`src/rtl/seg7_display_monitor.sv`:
```
// Seven-segment receive monitor: synchronizes and deglitches a segment bus, decodes it
// to BCD, and measures/validates the digit sequence and the interval between changes.
module seg7_display_monitor #(
  parameter int unsigned STABLE_CYCLES = 4,
  parameter int unsigned CNT_W         = 24
) (
  input  logic             clk,
  input  logic             rst_n,
  input  logic             ena,
  input  logic [6:0]       seg_in,
  output logic [3:0]       digit,
  output logic             digit_valid,
  output logic             change_pulse,
  output logic             seq_err,
  output logic             bad_pattern,
  output logic [CNT_W-1:0] period_out,
  output logic             period_valid,
  output logic             period_sat
);

  localparam logic [3:0]       STAB_MAX = 4'(STABLE_CYCLES);
  localparam logic [CNT_W-1:0] CNT_MAX  = '1;

  logic [6:0]       s1, s2, cand, acc_pat;
  logic [3:0]       stab;
  logic [CNT_W-1:0] period_cnt;
  logic             has_prev;
  logic             chg_q, seq_q, bad_q;
  logic             reach, accept, dec_legal;
  logic [3:0]       dec_digit, next_digit;

  always_comb begin
    dec_legal = 1'b1;
    dec_digit = '0;
    case (s2)
      7'h3F:   dec_digit = 4'd0;
      7'h06:   dec_digit = 4'd1;
      7'h5B:   dec_digit = 4'd2;
      7'h4F:   dec_digit = 4'd3;
      7'h66:   dec_digit = 4'd4;
      7'h6D:   dec_digit = 4'd5;
      7'h7D:   dec_digit = 4'd6;
      7'h07:   dec_digit = 4'd7;
      7'h7F:   dec_digit = 4'd8;
      7'h6F:   dec_digit = 4'd9;
      default: dec_legal = 1'b0;
    endcase
  end

  // The pattern being accepted is always s2: either it equals cand, or with a one-sample
  // threshold it becomes cand and reaches the threshold on the same edge.
  always_comb begin
    reach      = (s2 != cand) ? (STAB_MAX == 4'd1) : (stab == STAB_MAX - 4'd1);
    accept     = ena && reach && (s2 != acc_pat);
    next_digit = (digit == 4'd9) ? 4'd0 : digit + 4'd1;
  end

  always_ff @(posedge clk or negedge rst_n) begin
    if (!rst_n) begin
      s1   <= '0;
      s2   <= '0;
      cand <= '0;
      stab <= '0;
    end else if (ena) begin
      s1 <= seg_in;
      s2 <= s1;
      if (s2 != cand) begin
        cand <= s2;
        stab <= 4'd1;
      end else if (stab != STAB_MAX) begin
        stab <= stab + 4'd1;
      end
    end
  end

  always_ff @(posedge clk or negedge rst_n) begin
    if (!rst_n) begin
      acc_pat      <= '0;
      digit        <= '0;
      digit_valid  <= 1'b0;
      has_prev     <= 1'b0;
      chg_q        <= 1'b0;
      seq_q        <= 1'b0;
      bad_q        <= 1'b0;
      period_cnt   <= '0;
      period_out   <= '0;
      period_valid <= 1'b0;
      period_sat   <= 1'b0;
    end else begin
      chg_q <= 1'b0;
      seq_q <= 1'b0;
      bad_q <= 1'b0;
      if (ena) begin
        if (accept && dec_legal) begin
          period_cnt <= CNT_W'(1);
        end else if (period_cnt != CNT_MAX) begin
          period_cnt <= period_cnt + CNT_W'(1);
        end
      end
      if (accept) begin
        acc_pat <= s2;
        if (dec_legal) begin
          digit       <= dec_digit;
          digit_valid <= 1'b1;
          chg_q       <= 1'b1;
          has_prev    <= 1'b1;
          if (has_prev) begin
            seq_q        <= (dec_digit != next_digit);
            period_out   <= period_cnt;
            period_valid <= 1'b1;
            period_sat   <= (period_cnt == CNT_MAX);
          end
        end else begin
          digit_valid <= 1'b0;
          has_prev    <= 1'b0;
          bad_q       <= (s2 != 7'h00);
        end
      end
    end
  end

  // Gating keeps a pulse registered just before ena drops from showing while disabled.
  assign change_pulse = chg_q & ena;
  assign seq_err      = seq_q & ena;
  assign bad_pattern  = bad_q & ena;

endmodule

```
`config.mk`:
```
export PLATFORM = asap7
export DESIGN_NAME = seg7_display_monitor
export DESIGN_NICKNAME = d
export VERILOG_FILES = /design/src/rtl/seg7_display_monitor.sv
export SDC_FILE = /design/constraint.sdc
export NUM_CORES = 1
export LEC_CHECK = 0
export BUFFER_PORTS_ARGS = -buffer_cell BUFx2_ASAP7_75t_R
export CORE_MARGIN = 1
export CORE_UTILIZATION = 34
export CORNER = TC
export DETAILED_ROUTE_END_ITERATION = 7
export HOLD_SLACK_MARGIN = 10.0
export PLACE_DENSITY_LB_ADDON = 0.3
export SLEW_MARGIN = 15
export SYNTH_ARGS = -nofsm -noshare
export SYNTH_HDL_FRONTEND = slang
export SYNTH_SLANG_ARGS = --single-unit
```
`constraint.sdc`:
```
# times in ps, capacitances in fF
create_clock -name clk -period 360 [get_ports clk]
set_input_delay 18 -clock clk [delete_from_list [all_inputs] [get_ports clk]]
set_output_delay 18 -clock clk [all_outputs]
set_load 2 [all_outputs]
```
==> results of run 1 <==
sequential cells by signal (all words and copies together), names as in the netlist, 4 cells and up:
| register | count |
|---|---|
| s1 | 7 |
| acc_pat | 7 |
| stab | 4 |
| digit | 4 |
| period_out | 24 |
| period_cnt | 24 |
| cand | 7 |
| s2 | 7 |
report_power, final:
group,internal (uW),switching [uW]
logic,79.4,72.5
registers,274,28.1
clock network,85.7,111
worst max-delay path, stage by stage, from the launching register on:
cell and delay (ps):
DFFASRHQNx1 93, BUFx3 37, XNOR2x2 29, AND4x1 33, AO21x1 22, AO211x2 29
BUFx3 38, OR3x1 25, OA21x2 22
final cells by class:
cell class,instances,area [um^2]
Tie cell,90,3.94
Timing Repair Buffer,106,8.51
Inverter,49,2.16
Clock inverter,4,1.08
Multi-Input combinational cell,293,31.7
Tap cell,106,3.09
Sequential cell,90,34.1
Fill cell,1019,119
Clock buffer,12,1.50
metrics by stage:
stage	std cells	hold WS [ps]
after CTS	741	10.8
after detailed placement	700	42.0
after global placement	700	41.7
after global routing	750	11.0
final	750	11.3
after floorplan	549	-3.16
how the worst max path moves through the flow:
stage                from        endpoint  cells after the start
floorplan           s2[4]   period_out[9]                      8
global placement    s2[1]  period_cnt[18]                      8
detailed placement  s2[4]  period_out[18]                      7
CTS                 s2[4]  period_out[18]                      7
global route        s2[1]      period_sat                      8
finish              s2[1]      period_sat                      8
kinds of logic (layout without fill, tap and decap cells):
family | after synthesis | in the layout | share of synthesized area [%]
buffers and inverters | 76 | 171 | 7.05
DFF | 90 | 90 | 48.1
xor gates and xnor gates | 23 | 23 | 5.22
and+or+nand+nor | 150 | 150 | 20.1
other | 1 | 90 | 0.0617
AOI/OAI and AO/OA | 120 | 120 | 19.5
what timing repair did:
item | 4_1_cts | 5_1_grt
setup endpoints to repair | 0 | 3
hold buffers | 25 | 1
setup buffers | 0 | 8
hold endpoints to repair | 57 | 1
layer usage:
metal  global-route usage [%]  vias to the layer above
M1                          -                     1818
M2                       13.6                     2695
M3                       13.0                      211
M4                       1.96                       27
M5                       1.28                        0
M6                          0                        0
M7                          0                        -
cells in the final DEF (no fill, tap or decap), types with 3 or more instances in the layout:
| cell type | netlist | routed |
|---|---|---|
| OA211x2 | 4 | 4 |
| DFFASRHQNx1 | 90 | 90 |
| OA21x2 | 45 | 45 |
| OR5x1 | 5 | 5 |
| BUFx2 | 13 | 68 |
| OR4x1 | 13 | 13 |
| NAND2x1 | 31 | 31 |
| AO211x2 | 3 | 3 |
| AND2x2 | 20 | 20 |
| AOI21x1 | 31 | 31 |
| INVx1 | 48 | 48 |
| AO21x1 | 17 | 17 |
| BUFx10 | 0 | 3 |
| XNOR2x2 | 11 | 11 |
| AND3x1 | 19 | 19 |
| OR2x2 | 7 | 7 |
| TIEHIx1 | 1 | 90 |
| AND5x1 | 4 | 4 |
| NOR3x1 | 3 | 3 |
| AOI211x1 | 4 | 4 |
| OR3x1 | 18 | 18 |
| XOR2x2 | 11 | 11 |
| BUFx3 | 4 | 35 |
| BUFx4 | 0 | 9 |
| OAI21x1 | 11 | 11 |
| NOR2x1 | 19 | 19 |
| AND4x1 | 7 | 7 |
==> flow_summary.json, run 1 <==
{
  "status": "finished, final reports clean",
  "r2r-start": "s2[1]",
  "hold_viol": 0,
  "skew_ps": 5.47,
  "place_hpwl_um": 936,
  "r2r_slack_ps": 12,
  "clk_pin_slew_ps": 29,
  "synth_cells": 460,
  "power_density_mw_per_mm2": 7560,
  "route.m4.wl_um": 103,
  "synth_cell_types": 37,
  "hold_depth": 3,
  "netlist_area_um2": 70.9,
  "slew_headroom_pct": 25.8,
  "final.min_clock_period_ps": 348,
  "diodes": 0,
  "grt_max_degree": 51,
  "core-area_um2": 206,
  "port_buffers": 43,
  "ys_ff_latch": 90,
  "end_kind": "register",
  "vias": 4751,
  "hold_end": "stab[2]",
  "worst_setup_path_start_kind": "register",
  "synth_top_cell_area_share_pct": 48.1,
  "pin_count": 44,
  "cts_resized": 0,
  "fp-row-count": 53,
  "reg2reg_to": "period_sat",
  "cts_num_sinks": 90,
  "fin_nets": 649,
  "overflow": 0,
  "ir_worst_vdd_mv": 2.43,
  "leakage_uw": 0.0657,
  "cp.required_ps": 410,
  "setup_viol": 0,
  "cts_buffer_depth": 2,
  "dr_wl_m3_um": 691,
  "finalPower_uw": 651,
  "drv_slew": 0,
  "worstSetupPathType": "reg2reg",
  "cts-buffers-inserted": 9,
  "initial_core_util_pct": 34.5,
  "ant_nets": 0,
  "synth.avg_cell_area_um2": 0.154,
  "final_area_um2": 86.1,
  "viasPerCell": 6.33,
  "place_worst_setup_slack_ps": 13.1,
  "wl_um": 1330,
  "die-area_um2": 270,
  "synthTopCellsByArea": "DFFASRHQNx1, OA21x2, AOI21x1, NAND2x1, INVx1",
  "firstDrtPassIters": 4,
  "root_buffer": "BUFx4",
  "clk_latency_ps": 68,
  "yosysTopAreaCell": "DFFASRHQNx1",
  "grt_pass1_vias": 4417,
  "post_drt_wl_per_cell_um": 1.77,
  "yosys_warnings": 1,
  "placed_area_um2": 81.0,
  "max_cap_violations": 0,
  "synthArstFlopShare_pct": 100,
  "highest_layer": "M5",
  "synth_sequential_area_ratio_pct": 48.1,
  "period_share_pct": 96.7,
  "h-tree-depth": 3,
  "drive_gt1_share_pct": 35.9,
  "grt_pass1_wl_um": 2120,
  "fin_util_pct": 41.9,
  "rsz0062_at_grt": "no",
  "syn2layout_area_growth_pct": 21.5,
  "synthTopCellsByCount": "DFFASRHQNx1, INVx1, OA21x2",
  "cp_max_fo": 18,
  "worst_pin_slew_ps": 238,
  "die_y_um": 16.4,
  "cp_data_arrival_time_ps": 398,
  "clock.fmax_ghz": 2.87,
  "ys.flop_type": "DFFASRHQNx1",
  "yosysMostFrequentCell": "DFFASRHQNx1",
  "place.gp.congestion": 0.549,
  "setup_tns_ps": 0,
  "hold_class": "in2reg",
  "reg2reg_depth": 8,
  "wl_m2_um": 508,
  "drtIter0Drc": 140,
  "layout_setup_ws_ps": 11.9,
  "die_w_um": 16.4,
  "drc_errors": 0,
  "gr-usage-all-layers_pct": 6.12,
  "hold_path_startpoint": "ena",
  "cts_tree": "built"
}
No activity file was read; power rests on OpenSTA's default activity.
==> run 2, diff against run 1 <==
- CORE_UTILIZATION: 34 -> 60
- CTS_BUF_LIST: default -> BUFx8_ASAP7_75t_R BUFx16f_ASAP7_75t_R
==> run 2 against run 1 <==
- clock skew shrank 0.93 ps
- first-iteration DRC count shrank 16%
- wire length decreased by 5.5%
- critical path type unchanged
- die area down 39%
- largest cell class unchanged
- critical endpoint is now period_cnt[18]
- count of clock-buffer cells in the layout is 3 lower
- critical path depth unchanged
- cell area is 2.4% lower
- flip-flop and latch count did not move
==> flow_summary.json, run 2 (synthesis gave the netlist of run 1 again) <==
{
  "fp-row-count": 39,
  "place.gp.congestion": 0.516,
  "place_worst_setup_slack_ps": 10.5,
  "pwr-share-comb_pct": 22.5,
  "die_y_um": 12.9,
  "fin_nets": 635,
  "die_w_um": 12.9,
  "route.m4.wl_um": 122,
  "setup_viol": 0,
  "slew_headroom_pct": 47.1,
  "fillers": 534,
  "die-area_um2": 166,
  "cpPeakStageDelay_ps": 95,
  "h-tree-depth": 3,
  "cp_num_buf_inv": 2,
  "worstSetupPathType": "reg2reg",
  "diodes": 0,
  "grt_pass1_wl_um": 2090,
  "cp.required_ps": 397,
  "cts_num_sinks": 90,
  "worst_setup_path_start_kind": "register",
  "hold_class": "in2async",
  "final.min_clock_period_ps": 353,
  "core-area_um2": 114,
  "multiInputGateArea_um2": 31.7,
  "end_kind": "register",
  "internal_power_uw": 447,
  "place_hpwl_um": 916,
  "grt_max_degree": 51,
  "power_switching_uw": 216,
  "cp_data_arrival_time_ps": 390,
  "power_density_mw_per_mm2": 7900,
  "rsz0062_at_grt": "no",
  "status": "finished, final reports clean",
  "holdWs_ps": 11.8,
  "port_buffers": 43,
  "crit_chain": "BUFx3 -> XNOR2x2 -> AND4x1 -> AO21x1 -> AO211x2 -> BUFx3 -> AND2x2 -> OA21x2",
  "drc_errors": 0,
  "layout_setup_ws_ps": 6.89,
  "syn2layout_area_growth_pct": 18.6,
  "ant_nets": 0,
  "drive_gt1_share_pct": 34.4,
  "ir_worst_vdd_mv": 4.44,
  "seqCellArea_um2": 34.1,
  "period_share_pct": 98.1,
  "grt_pass1_vias": 4451,
  "vias": 4709,
  "wl_um": 1250,
  "overflow": 0,
  "clk_pin_slew_ps": 20,
  "hold_viol": 0,
  "drtIter0Drc": 117,
  "switching_share_pct": 32.6,
  "p_seq_share_pct": 46.0,
  "gr-usage-all-layers_pct": 9.66,
  "final_area_um2": 84.1,
  "top_regs": "period_cnt: 24 flops, period_out: 24 flops",
  "root_buffer": "BUFx8",
  "firstDrtPassIters": 4,
  "crit_path_frequent_cell": "BUFx3",
  "clkPwrFrac_pct": 31.5,
  "viasPerCell": 6.65,
  "dr_wl_m3_um": 681,
  "initial_core_util_pct": 62.3,
  "cts_buffer_depth": 2,
  "leakage_uw": 0.0648,
  "cts-buffers-inserted": 9,
  "pin_count": 44,
  "skew_ps": 4.54,
  "crit_family": "flip-flops",
  "wl_m2_um": 421,
  "finalPower_uw": 664,
  "final_cell_mix": "DFFASRHQNx1, TIEHIx1, BUFx2, INVx1, OA21x2",
  "placed_area_um2": 80.4,
  "cp_max_fo": 18,
  "max_cap_violations": 0,
  "worst_pin_slew_ps": 169,
  "cts_tree": "built",
  "post_drt_wl_per_cell_um": 1.77,
  "clock.fmax_ghz": 2.83,
  "cpMaxStageDelayCell": "DFFASRHQNx1",
  "clk_latency_ps": 56,
  "setup_tns_ps": 0,
  "drv_slew": 0
}
[run 2: cell types whose count changed in the layout (fill, tap and decap cells not counted), sizes merged]
cell	delta
CKINVDC	-2
BUF	-17
INV	+5
[run 2: area by class of cell]
type,instances,share of cell area [%]
clock buffers,9,1.87
multi-input cells,293,37.8
well taps,78,2.71
tie cells,90,4.68
flip-flops and latches,90,40.6
clock inverters,7,1.01
repair buffers,92,8.83
inverters,49,2.57
[run 2: per-stage QoR]
| stage | instances | utilization (%) |
|---|---|---|
| after CTS | 708 | 73.9 |
| after global placement | 675 | 70.7 |
| after detailed placement | 675 | 70.7 |
| after floorplan | 549 | - |
| final | 708 | 73.9 |
| after global routing | 708 | 73.9 |
[run 2: power groups by stage]
stage          Sequential, uW  Combinational (uW)  Clock [uW]
2_1_floorplan             312                 111           0
3_3_place_gp              311                 142           0
3_5_place_dp              312                 144           0
4_1_cts                   305                 148         210
5_1_grt                   307                 156         220
6_report                  305                 149         209
[run 2: final timing paths]
| check | cells after the start | slack [ps] | from | endpoint |
|---|---|---|---|---|
| worst max-delay path | 8 | 7 | s2[4] | period_cnt[18] |
| worst min-delay path | 3 | 12 | rst_n | period_out[0] |
| worst max register to register | 8 | 7 | s2[4] | period_cnt[18] |
| worst min register to register | 1 | 63 | period_cnt[4] | period_out[4] |
| max in group asynchronous | 4 | 252 | rst_n | period_out[22] |
| min in group clk | 4 | 14 | seg_in[2] | s1[2] |
[run 2: what timing repair did]
action,4_1_cts,5_1_grt
endpoints found under the hold margin,64,0
setup buffers,0,0
hold buffers,17,0
gates resized for setup,0,0
[run 2: per-layer routing]
layer | GRT usage [%] | up-vias | part of all wire, %
M1 | - | 1789 | -
M2 | 21.5 | 2606 | 34
M3 | 20.8 | 277 | 54
M4 | 2.46 | 37 | 9.7
M5 | 2.45 | 0 | 2.2
M6 | 0 | 0 | 0
M7 | 0 | - | 0
[run 2: worst register-to-register path, delay by kind of cell, from the launching register on]
kind                      cells  stage delay (ps)
DFF                           1               95
AOI/OAI and AO/OA             3               72
xor gates and xnor gates      1               29
buffers and inverters         2               76
and+or+nand+nor               2               63
==> run 3, diff against run 2 <==
- CORE_UTILIZATION: 60 -> 62
- CTS_BUF_LIST: BUFx8_ASAP7_75t_R BUFx16f_ASAP7_75t_R -> BUFx2_ASAP7_75t_R
==> run 3 against run 2 <==
- combinational power is 7% higher
- sequential share of layout area shrank 0.40 points
- critical path type unchanged
- worst hold slack improved by 2.3 ps
- non-clock buffer count grew 21
- critical path depth down 1
- register-to-register slack better by 3 ps
- wire length shrank 0.80%
- cell area increased by 0.99%
- flip-flop and latch count unchanged
==> flow_summary.json, run 3 (synthesis gave the netlist of run 1 again) <==
{
  "status": "finished, final reports clean",
  "die_w_um": 12.7,
  "die-area_um2": 161,
  "root_buffer": "BUFx2",
  "drv_slew": 0,
  "post_drt_wl_per_cell_um": 1.71,
  "core-area_um2": 112,
  "cp_num_buf_inv": 1,
  "grt_max_degree": 57,
  "cts_tree": "built",
  "overflow": 0,
  "vias": 4822,
  "skew_ps": 6.95,
  "holdWs_ps": 14.1,
  "place.gp.congestion": 0.535,
  "final.min_clock_period_ps": 350,
  "viasPerCell": 6.62,
  "fillers": 524,
  "wl_um": 1240,
  "cts-buffers-inserted": 9,
  "clk_latency_ps": 67,
  "end_kind": "register",
  "ir_worst_vdd_mv": 4.05,
  "grt_pass1_wl_um": 2050,
  "firstDrtPassIters": 4,
  "finalNonFillerCells": 728,
  "hold_viol": 0,
  "setup_viol": 0,
  "cpPeakStageDelay_ps": 96,
  "ant_nets": 0,
  "diodes": 0,
  "pin_count": 44,
  "clk_pin_slew_ps": 43,
  "power_density_mw_per_mm2": 6960,
  "fin_nets": 656,
  "drtIter0Drc": 152,
  "port_buffers": 43,
  "cp_max_fo": 26,
  "cts_resized": 0,
  "setup_tns_ps": 0,
  "cp_data_arrival_time_ps": 401,
  "cp.required_ps": 411,
  "worst_setup_path_start_kind": "register",
  "rsz0062_at_grt": "no",
  "syn2layout_area_growth_pct": 19.7,
  "max_cap_violations": 0,
  "crit_family": "simple AND/OR/NAND/NOR gates",
  "leakage_uw": 0.0654,
  "gr-usage-all-layers_pct": 9.55,
  "drc_errors": 0,
  "die_y_um": 12.7,
  "clock.fmax_ghz": 2.86,
  "initial_core_util_pct": 63.3,
  "cts_buffer_depth": 2,
  "cts_num_sinks": 90,
  "final_cell_mix": "DFFASRHQNx1, TIEHIx1, BUFx2, INVx1, OA21x2",
  "worstSetupPathType": "reg2reg",
  "fp-row-count": 39,
  "dp.cells": 670,
  "hold_class": "in2async",
  "top_regs": "period_cnt: 24 flops, period_out: 24 flops",
  "drive_gt1_share_pct": 36.5,
  "worst_pin_slew_ps": 108,
  "grt_pass1_vias": 4473,
  "slew_headroom_pct": 66.2,
  "h-tree-depth": 3,
  "crit_chain": "XOR2x1 -> AND5x1 -> NOR3x1 -> AO211x2 -> NOR2x2 -> BUFx6f -> OR2x2",
  "cpMaxStageDelayCell": "DFFASRHQNx1",
  "period_share_pct": 97.1,
  "place_hpwl_um": 867
}
[run 3: report_power, final]
| part | total [uW] | leakage, uW | internal [uW] | switching, uW |
|---|---|---|---|---|
| Sequential | 301 | 0.0166 | 273 | 27.3 |
| Clock | 132 | 0.00109 | 33.9 | 97.9 |
| Combinational | 159 | 0.0477 | 82.7 | 75.8 |
[run 3: per-layer routing]
metal  track usage (%)  wire length, um
M7                   0                0
M6                   0                0
M5                2.92               30
M4                2.65              109
M3                20.6              672
M2                20.4              429
[run 3: worst paths after layout]
path / from / endpoint / slack, ps / depth (start not counted)
max: s2[4] / period_valid / 10 / 7
min: rst_n / period_out[16] / 14 / 5
max reg2reg: s2[4] / period_valid / 10 / 7
min reg2reg: period_cnt[8] / period_out[8] / 60 / 1
max in group asynchronous: rst_n / cand[5] / 233 / 7
min in group clk: ena / stab[2] / 21 / 4
[run 3: stage by stage]
step           setup WS (ps)  power [uW]  area, um^2  util (%)
2_1_floorplan           27.2         423        74.8         -
3_3_place_gp            6.11         449        80.0      71.4
3_5_place_dp            4.77         452        80.0      71.4
4_1_cts                 2.96         584        83.2      74.3
5_1_grt                 1.78         610        84.9      75.8
6_report                10.4         591        84.9      75.8
[run 3: final cells by class]
class / instances / area, um^2 / share of cell area (%)
flip-flops and latches: 90 / 34.1 / 40.2
multi-input cells: 293 / 31.7 / 37.4
repair buffers: 113 / 9.56 / 11.3
tie cells: 90 / 3.94 / 4.64
well taps: 78 / 2.27 / 2.68
inverters: 49 / 2.16 / 2.54
clock buffers: 10 / 0.729 / 0.859
clock inverters: 5 / 0.379 / 0.447
[run 3: worst min-delay path: cells and delay by family]
family	cells	cell delay, ps
buf+inv	5	104
[run 3: repair_timing]
item | 4_1_cts | 5_1_grt
setup buffers | 2 | 5
hold endpoints to repair | 65 | 7
setup endpoints to repair | 3 | 29
hold buffers | 27 | 7
gates cloned | 0 | 0
